--- config.mk ---
export PLATFORM = ihp-sg13g2
export DESIGN_NAME = tdm_demux4
export DESIGN_NICKNAME = d
export VERILOG_FILES = /design/src/rtl/tdm_demux4.sv
export SDC_FILE = /design/constraint.sdc
export NUM_CORES = 1
export LEC_CHECK = 0
export BUFFER_PORTS_ARGS = -buffer_cell sg13g2_buf_2
export CORE_AREA = 22 22 85 88
export CTS_BUF_LIST = sg13g2_buf_4 sg13g2_buf_8 sg13g2_buf_16
export CTS_CLUSTER_DIAMETER = 50
export DETAILED_ROUTE_END_ITERATION = 8
export DIE_AREA = 0 0 107 110
export MAX_ROUTING_LAYER = Metal4
export PLACE_DENSITY_LB_ADDON = 0.25
export SETUP_SLACK_MARGIN = 0.5
export SYNTH_ARGS = -nofsm -noshare
export SYNTH_HDL_FRONTEND = slang
export SYNTH_SLANG_ARGS = --single-unit
--- constraint.sdc ---
create_clock -name clk -period 1.1 [get_ports clk]
set_clock_uncertainty 0.15 [all_clocks]
set_input_delay 0.055 -clock clk [delete_from_list [all_inputs] [get_ports clk]]
set_output_delay 0.055 -clock clk [all_outputs]
set_load 0.01 [all_outputs]
--- src/rtl/tdm_demux4.sv ---
// tdm_demux4 - receive side of a 4-slot address-driven TDM link.
// Tracks the slot address from sync marks, rebuilds the parallel frame,
// flywheels over a limited number of missing sync marks and flags errors.
module tdm_demux4 #(
   parameter int N_KAN    = 4,
   parameter int ADR_W    = 2,
   parameter int MAX_MISS = 2
) (
   input  logic               clk,
   input  logic               rst,
   input  logic               inf_ul,
   input  logic               en_ul,
   input  logic               sync_ul,
   output logic [N_KAN-1:0]   inf_izl,
   output logic [ADR_W-1:0]   adr_izl,
   output logic               valid_izl,
   output logic               lock_izl,
   output logic               err_izl
);

   // Miss counter must be able to hold MAX_MISS itself.
   localparam int MW = (MAX_MISS < 1) ? 1 : $clog2(MAX_MISS + 1);
   localparam logic [ADR_W-1:0] LAST_ADR = ADR_W'(N_KAN - 1);
   localparam logic [MW:0]      MISS_LIM = (MW + 1)'(MAX_MISS);

   typedef enum logic [0:0] {
      ST_HUNT = 1'b0,
      ST_LOCK = 1'b1
   } state_t;

   state_t             state_q, state_d;
   logic [ADR_W-1:0]   adr_q, adr_d;
   logic [N_KAN-1:0]   part_q, part_d;
   logic [N_KAN-1:0]   inf_q, inf_d;
   logic [MW-1:0]      miss_q, miss_d;
   logic               valid_q, valid_d;
   logic               err_q, err_d;
   logic               lock_q, lock_d;
   logic [MW:0]        miss_inc_s;

   assign miss_inc_s = {1'b0, miss_q} + {{MW{1'b0}}, 1'b1};

   // Next-state logic: slot tracking, frame assembly, sync/flywheel decisions.
   always_comb begin
      state_d = state_q;
      adr_d   = adr_q;
      part_d  = part_q;
      inf_d   = inf_q;
      miss_d  = miss_q;
      valid_d = 1'b0;
      err_d   = 1'b0;
      if (en_ul) begin
         case (state_q)
            ST_HUNT: begin
               if (sync_ul) begin
                  part_d    = {N_KAN{1'b0}};
                  part_d[0] = inf_ul;
                  adr_d     = ADR_W'(1);
                  miss_d    = {MW{1'b0}};
                  state_d   = ST_LOCK;
               end else begin
                  // Unaligned bit: discarded, keep hunting at slot 0.
                  adr_d = {ADR_W{1'b0}};
               end
            end
            ST_LOCK: begin
               if (adr_q != {ADR_W{1'b0}}) begin
                  if (sync_ul) begin
                     // Sync mark in mid-frame: drop the partial frame and realign.
                     err_d     = 1'b1;
                     part_d    = {N_KAN{1'b0}};
                     part_d[0] = inf_ul;
                     adr_d     = ADR_W'(1);
                     miss_d    = {MW{1'b0}};
                  end else begin
                     part_d[adr_q] = inf_ul;
                     if (adr_q == LAST_ADR) begin
                        inf_d   = part_d;
                        valid_d = 1'b1;
                        adr_d   = {ADR_W{1'b0}};
                     end else begin
                        adr_d = adr_q + ADR_W'(1);
                     end
                  end
               end else begin
                  if (sync_ul) begin
                     part_d    = {N_KAN{1'b0}};
                     part_d[0] = inf_ul;
                     adr_d     = ADR_W'(1);
                     miss_d    = {MW{1'b0}};
                  end else if (miss_inc_s >= MISS_LIM) begin
                     // Too many missing marks in a row: alignment is gone.
                     err_d   = 1'b1;
                     state_d = ST_HUNT;
                     adr_d   = {ADR_W{1'b0}};
                     miss_d  = {MW{1'b0}};
                  end else begin
                     // Flywheel: assume slot 0 and keep going.
                     miss_d    = miss_inc_s[MW-1:0];
                     part_d    = {N_KAN{1'b0}};
                     part_d[0] = inf_ul;
                     adr_d     = ADR_W'(1);
                  end
               end
            end
            default: begin
               state_d = ST_HUNT;
               adr_d   = {ADR_W{1'b0}};
               miss_d  = {MW{1'b0}};
            end
         endcase
      end else begin
         // Gap cycle: hold everything, pulses fall back to 0.
         state_d = state_q;
      end
      lock_d = (state_d == ST_LOCK);
   end

   // State and output registers with synchronous reset.
   always_ff @(posedge clk) begin
      if (rst) begin
         state_q <= ST_HUNT;
         adr_q   <= {ADR_W{1'b0}};
         part_q  <= {N_KAN{1'b0}};
         inf_q   <= {N_KAN{1'b0}};
         miss_q  <= {MW{1'b0}};
         valid_q <= 1'b0;
         err_q   <= 1'b0;
         lock_q  <= 1'b0;
      end else begin
         state_q <= state_d;
         adr_q   <= adr_d;
         part_q  <= part_d;
         inf_q   <= inf_d;
         miss_q  <= miss_d;
         valid_q <= valid_d;
         err_q   <= err_d;
         lock_q  <= lock_d;
      end
   end

   assign inf_izl   = inf_q;
   assign adr_izl   = adr_q;
   assign valid_izl = valid_q;
   assign lock_izl  = lock_q;
   assign err_izl   = err_q;

endmodule

# ---- After elaboration in Yosys (flattened, before gate mapping)
# Index checks and enable logic that the tools add are counted.
dict set report classes {
  n_addsub 2
  mul 0
  div_mod_pow 0
  n_lt_le_gt_ge 3
  n_eq_ne 3
  shift 0
  n_mux 30
  bitwise 4
  n_reduce_logical 6
}
# op n
set ops {}
lappend ops {{two-way mux 4 bit} 5}
lappend ops {{two-way mux 2 bit} 7}
lappend ops {{two-way mux 1 bit} 12}
lappend ops {{case mux 2 bit (2 select lines)} 2}
lappend ops {{case mux 4 bit (2 select lines)} 1}
lappend ops {{AND reduction 5 bit} 1}
lappend ops {{OR reduction 5 bit} 1}
lappend ops {{bitwise mux 4 bit} 1}
lappend ops {{!= test 4 bit (second input constant)} 1}
lappend ops {{NOT 1 bit} 4}
lappend ops {{adder 2 x 1 -> 3 bit (second input constant)} 1}
lappend ops {{>= comparator 3 x 2 -> 1 bit (second input constant)} 1}
lappend ops {{< comparator 2 x 3 -> 1 bit (second input constant)} 1}
lappend ops {{AND reduction 3 bit} 1}
lappend ops {{OR reduction 3 bit} 1}
lappend ops {{adder 2 x 1 -> 2 bit (second input constant)} 1}
lappend ops {{demux 1 bit (select 2 bit)} 1}
lappend ops {{== test 2 bit (second input constant)} 1}
lappend ops {{>= comparator 2 x 1 -> 1 bit (second input constant)} 1}
lappend ops {{!= test 2 bit (second input constant)} 1}
lappend ops {{case mux 1 bit (2 select lines)} 1}
lappend ops {{nonzero test 2 bit} 1}
lappend ops {{logical AND 1 bit} 1}
dict set report word_totals {
  reg_bits 15
  latchBits 0
  ram_bits 0
  mem_bits_ro 0
  in_bits 5
  output_inout_bits 9
  wordCells 55
  n_memories 0
}

# ---- Depth between registers and ports, before layout
# Gate-level depths: netlist of run 1.
dict set report logic_depth {
  depth_word 8
  mapped_depth 5
  depth_no_buf 4
}

# ---- Least setup slack after synthesis of run 1
# Ideal clock, no wire load.
dict set report synth_path {
  path_kind {register to register}
  start {reg adr_q[0], in the netlist adr_izl[0]}
  end {reg inf_q[3], in the netlist inf_izl[3]}
  setup_time_ps 117
  t_arrival_ps 795
  t_required_ps 833
  path_slack_ps 38
  path_stages_with_launch 5
  n_path_buf 0
  synth_period_minus_slack_ps 1062
  cell_sequence {dfrbpq_1 > nand2_2 > nor3_2 > mux2_1 > and2_1}
}
dict set report synth_between {
  elab_chain_len 5
  word_cells_on_any_way 9
  cone_classes {order compare (2); eq/ne (1); mux (3); reduce/logical (3)}
}
# item line
set synth_rtl {}
lappend synth_rtl {{start, declared} 32} ;# logic [ADR_W-1:0] adr_q, adr_d;
lappend synth_rtl {{start signal, assigned} 123} ;# adr_q <= {ADR_W{1'b0}};
lappend synth_rtl {{start signal, assigned} 132} ;# adr_q <= adr_d;
lappend synth_rtl {{< comparator 2 x 3 -> 1 bit (not written as such) / >= comparator 2 x 1 -> 1 bit (equally long branches)} 76} ;# part_d[adr_q] = inf_ul;
lappend synth_rtl {{logical AND 1 bit (not written as such)} 76}
lappend synth_rtl {{two-way mux 1 bit (not written as such)} 76}
lappend synth_rtl {{demux 1 bit (select 2 bit)} 76}
lappend synth_rtl {{bitwise mux 4 bit} 76}
lappend synth_rtl {{end signal, assigned} 125} ;# inf_q <= {N_KAN{1'b0}};
lappend synth_rtl {{end signal, assigned} 134} ;# inf_q <= inf_d;
lappend synth_rtl {{end, declared} 34} ;# logic [N_KAN-1:0] inf_q, inf_d;
# Several ways; a longest one is shown, not always the timed one.
# A chain may end at the register's enable or synchronous reset.

# ---- Worst setup path after layout of run 1
dict set report layout_path {
  start {reg adr_q[1], in the netlist adr_izl[1]}
  end {reg part_q[1]}
}
dict set report layout_between {
  elab_chain_len 8
  word_cells_on_any_way 12
  cone_classes {order compare (2); eq/ne (1); mux (6); reduce/logical (3)}
}
# item line
set layout_rtl {}
lappend layout_rtl {{< comparator 2 x 3 -> 1 bit (not written as such) / >= comparator 2 x 1 -> 1 bit (equally long branches)} 76}
lappend layout_rtl {{logical AND 1 bit (not written as such)} 76}
lappend layout_rtl {{two-way mux 1 bit (not written as such)} 76}
lappend layout_rtl {{demux 1 bit (select 2 bit)} 76}
lappend layout_rtl {{bitwise mux 4 bit} 76}
lappend layout_rtl {{two-way mux 4 bit} 68} ;# if (sync_ul) begin
lappend layout_rtl {{two-way mux 4 bit} 67} ;# if (adr_q != {ADR_W{1'b0}}) begin
lappend layout_rtl {{case mux 4 bit (2 select lines)} 53} ;# case (state_q)
lappend layout_rtl {{end signal, assigned} 124} ;# part_q <= {N_KAN{1'b0}};
lappend layout_rtl {{end signal, assigned} 133} ;# part_q <= part_d;
lappend layout_rtl {{end, declared} 33} ;# logic [N_KAN-1:0] part_q, part_d;
# Several ways; a longest one is shown, not always the timed one.

==> results of run 1 <==
-- path summary, 6_finish.rpt --
path / end / slack [ns] / cells after the start
min: err_izl / -0.03 / 3
max reg2reg: part_q[1] / 0.1 / 5
min reg2reg: miss_q[1] / 0.14 / 2
max: part_q[1] / 0.1 / 5
-- critical path, stage by stage, from the launching register on --
cell and delay (ns):
dfrbpq_2 0.23, nor2_2 0.08, buf_2 0.09, nor3_2 0.14
and2_1 0.12, mux2_1 0.08
-- layer usage --
metal	share of wire	global-route usage
Metal3	0.38	0.0545
Metal4	0.043	0.00204
Metal5	0	-
Metal2	0.57	0.103
-- report_power, final --
part / internal [uW] / switching [uW]
Clock: 175 / 144
Combinational: 62.4 / 53.2
Sequential: 749 / 6.47
-- through the flow --
step | total power [uW] | cell area (um^2)
floorplan | 823 | 1610
global placement | 839 | 1700
detailed placement | 839 | 1700
CTS | 1200 | 2010
global route | 1240 | 2060
finish | 1190 | 2060
-- kinds of logic after synthesis --
kind of cell,Yosys count,synth area share
other,1,0.00487
flip-flops,15,0.493
AO/OA/AOI/OAI,16,0.0997
AND/OR/NAND/NOR,38,0.240
buffers and inverters,6,0.0523
multiplexers,9,0.111
-- cells in the final DEF (no fill, tap or decap), types with 7 or more instances in the layout --
| cell | count |
|---|---|
| buf_2 | 18 |
| tiehi | 15 |
| buf_1 | 13 |
| dfrbpq_1 | 11 |
| mux2_1 | 8 |
| o21ai_1 | 7 |
| nor2b_1 | 7 |
-- cells in the mapped netlist --
cell / count
buf_16: 1
nor3_2: 1
nor2b_1: 9
buf_2: 1
nor4_2: 1
tiehi: 1
inv_1: 3
and3_1: 1
dfrbpq_1: 15
mux2_1: 8
mux2_2: 1
and2_1: 6
buf_1: 1
a21oi_1: 7
nor2_2: 1
o21ai_1: 7
nand2b_1: 6
nor3_1: 2
a22oi_1: 2
nand2_2: 2
nand2_1: 6
nor2_1: 3
-- cell type report --
cell class / instances / area (um^2)
fillers: 239 / 1980
flip-flops and latches: 15 / 742
multi-input cells: 63 / 702
repair buffers: 37 / 399
tie cells: 15 / 109
clock buffers: 5 / 72.6
clock inverters: 3 / 16.3
inverters: 3 / 16.3
-- sequential cells by signal, summed over array words and instances (netlist names) --
name	count
adr_izl	2
err_izl	1
inf_izl	4
lock_izl	1
miss_q	2
part_q	4
valid_izl	1
-- timing repair --
action                                  in CTS  in global routing
resized for setup                           13                  8
setup buffers                               17                  2
endpoints found under the setup margin      24                 24
pin swaps                                   12                  6
endpoints found under the hold margin        6                  5
==> flow_summary.toml, run 1 <==
[route]
wl_metal3_um = 1130
drc_errors = 0
first_pass_iters = 4
vias = 727
wl_metal2_um = 1680
final_antenna_net_count = 0
wire_per_inst_um = 20.8
viasPerCell = 5.16
dr_wl_metal4_um = 126
dr.first_iter.drc_count = 105
drt-total-wl_um = 2940

[critical_path]
cp.arrival_ns = 0.92
cp-startpoint = "adr_izl[1]"
startpoint_type = "register"
crit_required_ns = 1.02
crit_type = "register to register"
crit_fanout = 6
r2r-start = "adr_izl[1]"
end_kind = "register"

[sta]
drv_fanout = 0
min_period_ns = 1.00
drv_slew = 0
timing.hold.ws_ns = -0.0339
max_freq_mhz = 998
tns_ns = 0
maxSlewHeadroom = 0.928
period_share = 0.911
finalHoldViolCount = 5
setup_viol = 0
setup_ws_ns = 0.0979
rsz0062_at_grt = "yes"
worst_pin_slew_ns = 0.181

[final_layout]
drive_gt1_frac = 0.326
area_delta_synth_final_pct = 38.0
finalNonFillerCells = 141
diodes = 0
utilization = 0.509
final_nets = 145

[clocking]
cts_buffers = 5
path_clk_slew_ns = 0.04
insertion_delay_ns = 0.19
htree_levels = 2
clockRootBuffer = "buf_4"
cts.sink_count = 15
tritoncts = "done"
cts_buffer_depth = 2

[status]
violations = "negative hold slack"
status = "finished, violations left"

[global_route]
grt_max_degree = 9
antenna_found_initial = 0
grt.total_usage = 0.0531
grt_overflow = 0
grt_pass1_vias = 769
grt_pass1_wl_um = 4690

[pwr]
ir_drop_v = 0.00536
p_per_area_nw_per_um2 = 579
power.leakage_uw = 0.135

[synth]
yosys_warnings = 1
yosys.area.top_type = "dfrbpq_1"
yosysUniqueCellTypes = 22
synth_top_area_frac = 0.493
avgSynthCellArea_um2 = 17.5
yosysSeqAreaShare = 0.493
yosys-top-cells-area = "dfrbpq_1 (49%), mux2_1 (9.7%), nor2b_1 (5.5%)"
netlist_area_um2 = 1490
ys_ff_latch = 15
syn-instance-count = 85

[die]
fp.dieArea_um2 = 11800
start_util = 0.369
die-height_um = 110
tap_cells = 0
core_area_um2 = 4040
die_x_um = 107
ioPinCount = 14
rows = 17

[placed_design]
gp_congestion = 0.588
io_buffers = 13
dp.final_hpwl_um = 1980
place_ws_ns = 0.0678
post-place-cells = 114

[worst_hold_path]
hold_path_class = "input port to register"
hold_start = "sync_ul"

[flow_run]
cap_violations = 0
(Power assumes the default switching activity.)
==> run 2, diff against run 1 <==
==> constraint.sdc (replaced) <==
create_clock -name clk -period 1.1 [get_ports clk]
set_clock_uncertainty 0.15 [all_clocks]
set_input_delay 0.22 -clock clk [delete_from_list [all_inputs] [get_ports clk]]
set_output_delay 0.22 -clock clk [all_outputs]
set_load 0.01 [all_outputs]
==> run 2 against run 1 <==
  * The flow now finishes without violations
  * Global-route usage is 0.54 points lower
  * Critical path depth unchanged
  * Count of clock-buffer cells in the layout unchanged
  * Design area shrank 0.26%
  * Total power down 1.8%
  * Routed wire length is 4.2% lower
  * Sequential cell count unchanged
  * Hold slack improved by 0.15 ns
  * Maximum frequency is 0.11% higher
  * Register-to-register slack about the same
  * Critical path type unchanged
==> flow_summary.toml, run 2 (synthesis results as in run 1) <==
[final_layout]
multi_input_area_um2 = 711
final_common_cell = "buf_1"
final_nets = 148
area_delta_synth_final_pct = 37.6
seq_area_um2 = 742
layout_common_cells = "buf_1 (20), buf_2 (16), tiehi (15)"
finalNonFillerCells = 144
drive_gt1_frac = 0.306
nFillCells = 259
diodes = 0

[die]
rows = 17
fp.dieArea_um2 = 11800
die-height_um = 110
ioPinCount = 14
core_area_um2 = 4040
tap_cells = 0
die_x_um = 107
start_util = 0.369

[critical_path]
r2r_setup_slack_ns = 0.1
crit_fanout = 7
rr_worst_depth = 5
startpoint_type = "register"
endpoint = "inf_izl[3]"
r2r-end = "inf_izl[3]"
crit_required_ns = 1.02
cp_top_family = "multiplexers"
end_kind = "register"
crit_path_top_delay_cell = "dfrbpq_2"
crit_cells = 5
crit_type = "register to register"
crit_chain = "nand2_2 -> buf_1 -> mux2_2 -> mux2_1 -> and2_1"
cp-startpoint = "adr_izl[0]"
path_buf_inv = 1
crit_path_max_incr_delay_ns = 0.23
cp.arrival_ns = 0.92
r2r-start = "adr_izl[0]"

[sta]
rsz0062_at_grt = "yes"
setup_ws_ns = 0.0990
period_share = 0.910
finalHoldViolCount = 0
drv_fanout = 0
worst_pin_slew_ns = 0.179
setup_viol = 0
drv_slew = 0
tns_ns = 0
maxSlewHeadroom = 0.929
min_period_ns = 1.00
max_freq_mhz = 999

[placed_design]
dp.final_hpwl_um = 1920
post-place-cells = 115
place_ws_ns = 0.0303
io_buffers = 13
gp_congestion = 0.567

[pwr]
p_per_area_nw_per_um2 = 570
power_uw = 1170
ir_drop_v = 0.00368
power.leakage_uw = 0.132

[clocking]
path_clk_slew_ns = 0.04
cts_buffers = 5
postCtsHoldBufs = 0
clockRootBuffer = "buf_4"
tritoncts = "done"
cts.sink_count = 15
cts_buffer_depth = 2
insertion_delay_ns = 0.18
htree_levels = 2

[route]
first_pass_iters = 4
dr_wl_metal4_um = 43
drt-total-wl_um = 2810
final_antenna_net_count = 0
wl_metal3_um = 1070
viasPerCell = 4.76
dr.first_iter.drc_count = 38
drc_errors = 0
wl_metal2_um = 1700
wire_per_inst_um = 19.5
vias = 686

[worst_hold_path]
hold_path_class = "input port to register"

[global_route]
grt_pass1_wl_um = 4290
grt_pass1_vias = 719
grt_max_degree = 9
antenna_found_initial = 0
grt_overflow = 0
grt.total_usage = 0.0478

[flow_run]
cap_violations = 0

[status]
status = "finished clean"
==> run 2: layout make-up <==
cell class	instances	area share
clock buffers	5	0.0354
multi-input cells	63	0.347
inverters	3	0.00796
tie cells	15	0.0531
flip-flops and latches	15	0.362
clock inverters	3	0.00796
repair buffers	40	0.187
==> run 2: how the worst min path moves through the flow <==
stage              start         end  slack [ns]  cells after the start
2_1_floorplan  miss_q[1]   miss_q[1]        0.11                      2
3_3_place_gp   miss_q[1]   miss_q[1]        0.13                      2
3_5_place_dp   miss_q[1]   miss_q[1]        0.13                      2
4_1_cts            en_ul  adr_izl[1]        0.11                      3
5_1_grt            en_ul  adr_izl[1]        0.12                      3
6_report           en_ul  adr_izl[1]        0.12                      3
==> run 2: power breakdown <==
| group | switching [uW] | internal [uW] |
|---|---|---|
| Sequential | 7.99 | 750 |
| Clock | 135 | 175 |
| Combinational | 49.9 | 52.2 |
| Total | 193 | 976 |
==> run 2: per-layer routing <==
layer / up-vias / global-route usage / part of all wire
Metal2: 274 / 0.0911 / 0.60
Metal3: 13 / 0.0513 / 0.38
Metal4: 0 / 0 / 0.015
Metal5: - / - / 0
Metal1: 399 / - / -
==> run 2: what timing repair did <==
item,in CTS,in global routing
setup buffers,15,6
endpoints found under the setup margin,24,24
gates cloned,0,0
pin swaps,13,7
resized for setup,7,8
==> run 2: per-stage QoR <==
step | hold WS [ns] | util | cell area [um^2]
2_1_floorplan | 0.109 | - | 1650
3_3_place_gp | 0.125 | 0.425 | 1720
3_5_place_dp | 0.128 | 0.425 | 1720
4_1_cts | 0.106 | 0.482 | 1950
5_1_grt | 0.118 | 0.508 | 2050
6_report | 0.117 | 0.508 | 2050
==> run 2: worst reg2reg max path: cells and delay by family (launching register included) <==
kind                   cells  stage delay, ns
multiplexers               2            0.27
flip-flops                 1            0.23
buffers and inverters      1            0.08
AND/OR/NAND/NOR            2            0.16
==> run 3, diff against run 2 <==
RECOVER_POWER = 100   (was default)
==> run 3 against run 2 <==
  * Via count decreased by 0.73%
  * Cell count unchanged
  * Hold slack got worse by 0.0011 ns
  * Critical path type unchanged
  * First-iteration DRC count decreased by 16%
  * Register-to-register slack got worse by 0.02 ns
  * Maximum frequency decreased by 2.1%
  * Clock power about the same
  * Worst setup slack got worse by 0.022 ns
==> flow_summary.toml, run 3 (synthesis results as in run 1) <==
[route]
final_antenna_net_count = 0
wire_per_inst_um = 19.4
vias = 681
dr.first_iter.drc_count = 32
first_pass_iters = 4
drc_errors = 0
wl_metal3_um = 1070
wl_metal2_um = 1690
viasPerCell = 4.73
dr_wl_metal4_um = 35
drt-total-wl_um = 2800

[final_layout]
final_common_cell = "buf_1"
drive_gt1_frac = 0.229
multi_input_area_um2 = 704
area_delta_synth_final_pct = 35.0
nFillCells = 266
seq_area_um2 = 740
final_nets = 148
diodes = 0
layout_common_cells = "buf_1 (28), tiehi (15), dfrbpq_1 (12)"

[sta]
setup_viol = 0
rsz0062_at_grt = "yes"
setup_ws_ns = 0.0772
worst_pin_slew_ns = 0.182
drv_fanout = 0
drv_slew = 0
tns_ns = 0
min_period_ns = 1.02
maxSlewHeadroom = 0.928
finalHoldViolCount = 0
max_freq_mhz = 978
period_share = 0.930

[clocking]
insertion_delay_ns = 0.18
clockRootBuffer = "buf_4"
cts.sink_count = 15
cts_buffers = 5
cts_buffer_depth = 2
path_clk_slew_ns = 0.04
tritoncts = "done"
htree_levels = 2

[die]
die_x_um = 107
rows = 17
core_area_um2 = 4040
start_util = 0.369
tap_cells = 0
ioPinCount = 14
fp.dieArea_um2 = 11800
die-height_um = 110

[critical_path]
crit_required_ns = 1.02
cp.arrival_ns = 0.94
crit_fanout = 7
startpoint_type = "register"
crit_type = "register to register"
r2r_setup_slack_ns = 0.08
end_kind = "register"

[placed_design]
gp_congestion = 0.567
io_buffers = 13
dp.final_hpwl_um = 1920
place_ws_ns = 0.0303

[global_route]
grt_overflow = 0
grt_max_degree = 9
antenna_found_initial = 0
grt_pass1_vias = 719
grt.total_usage = 0.0478
grt_pass1_wl_um = 4290

[pwr]
power.leakage_uw = 0.132
p_per_area_nw_per_um2 = 577
ir_drop_v = 0.00367

[flow_run]
cap_violations = 0

[status]
status = "finished clean"

[worst_hold_path]
hold_path_class = "input port to register"
==> run 3: final timing paths <==
| path | from | to | depth (start not counted) |
|---|---|---|---|
| max | adr_izl[0] | inf_izl[3] | 5 |
| min | en_ul | adr_izl[1] | 3 |
| max reg2reg | adr_izl[0] | inf_izl[3] | 5 |
| min reg2reg | miss_q[1] | miss_q[1] | 2 |
==> run 3: metal layers <==
| layer | track usage | vias to the layer above | share of wire |
|---|---|---|---|
| Metal2 | 0.0911 | 272 | 0.60 |
| Metal1 | - | 400 | - |
| Metal3 | 0.0513 | 9 | 0.38 |
| Metal5 | - | - | 0 |
| Metal4 | 0 | 0 | 0.013 |
==> run 3: timing repair <==
item                                    4_1_cts  5_1_grt
endpoints found under the setup margin       24       24
pin swaps                                    13        7
setup buffers                                15        6
hold buffers                                  0        0
resized for setup                             7        8
==> run 3: critical path, stage by stage (launching register included) <==
cell and delay [ns]:
dfrbpq_2 0.22, nand2_1 0.10, buf_1 0.09, mux2_2 0.15
mux2_1 0.12, and2_1 0.08
==> run 3: final cells by class <==
type | instances | share of cell area
sequential | 15 | 0.368
clock buffer | 5 | 0.0360
clock inverter | 3 | 0.00811
inverter | 3 | 0.00811
timing repair buffer | 40 | 0.177
multi-input combinational | 63 | 0.350
tie | 15 | 0.0541
==> run 3: stage by stage <==
step	instances	util	area, um^2	hold slack (ns)	total power (uW)
after floorplan	99	-	1650	0.109	830
after global placement	115	0.425	1720	0.125	841
after detailed placement	115	0.425	1720	0.128	842
after CTS	138	0.482	1950	0.106	1170
after global routing	144	0.498	2010	0.118	1210
final	144	0.498	2010	0.115	1160
==> run 3: power breakdown <==
group          switching [uW]  internal, uW
Sequential               6.76           749
Combinational            49.8          47.2
Clock                     135           175
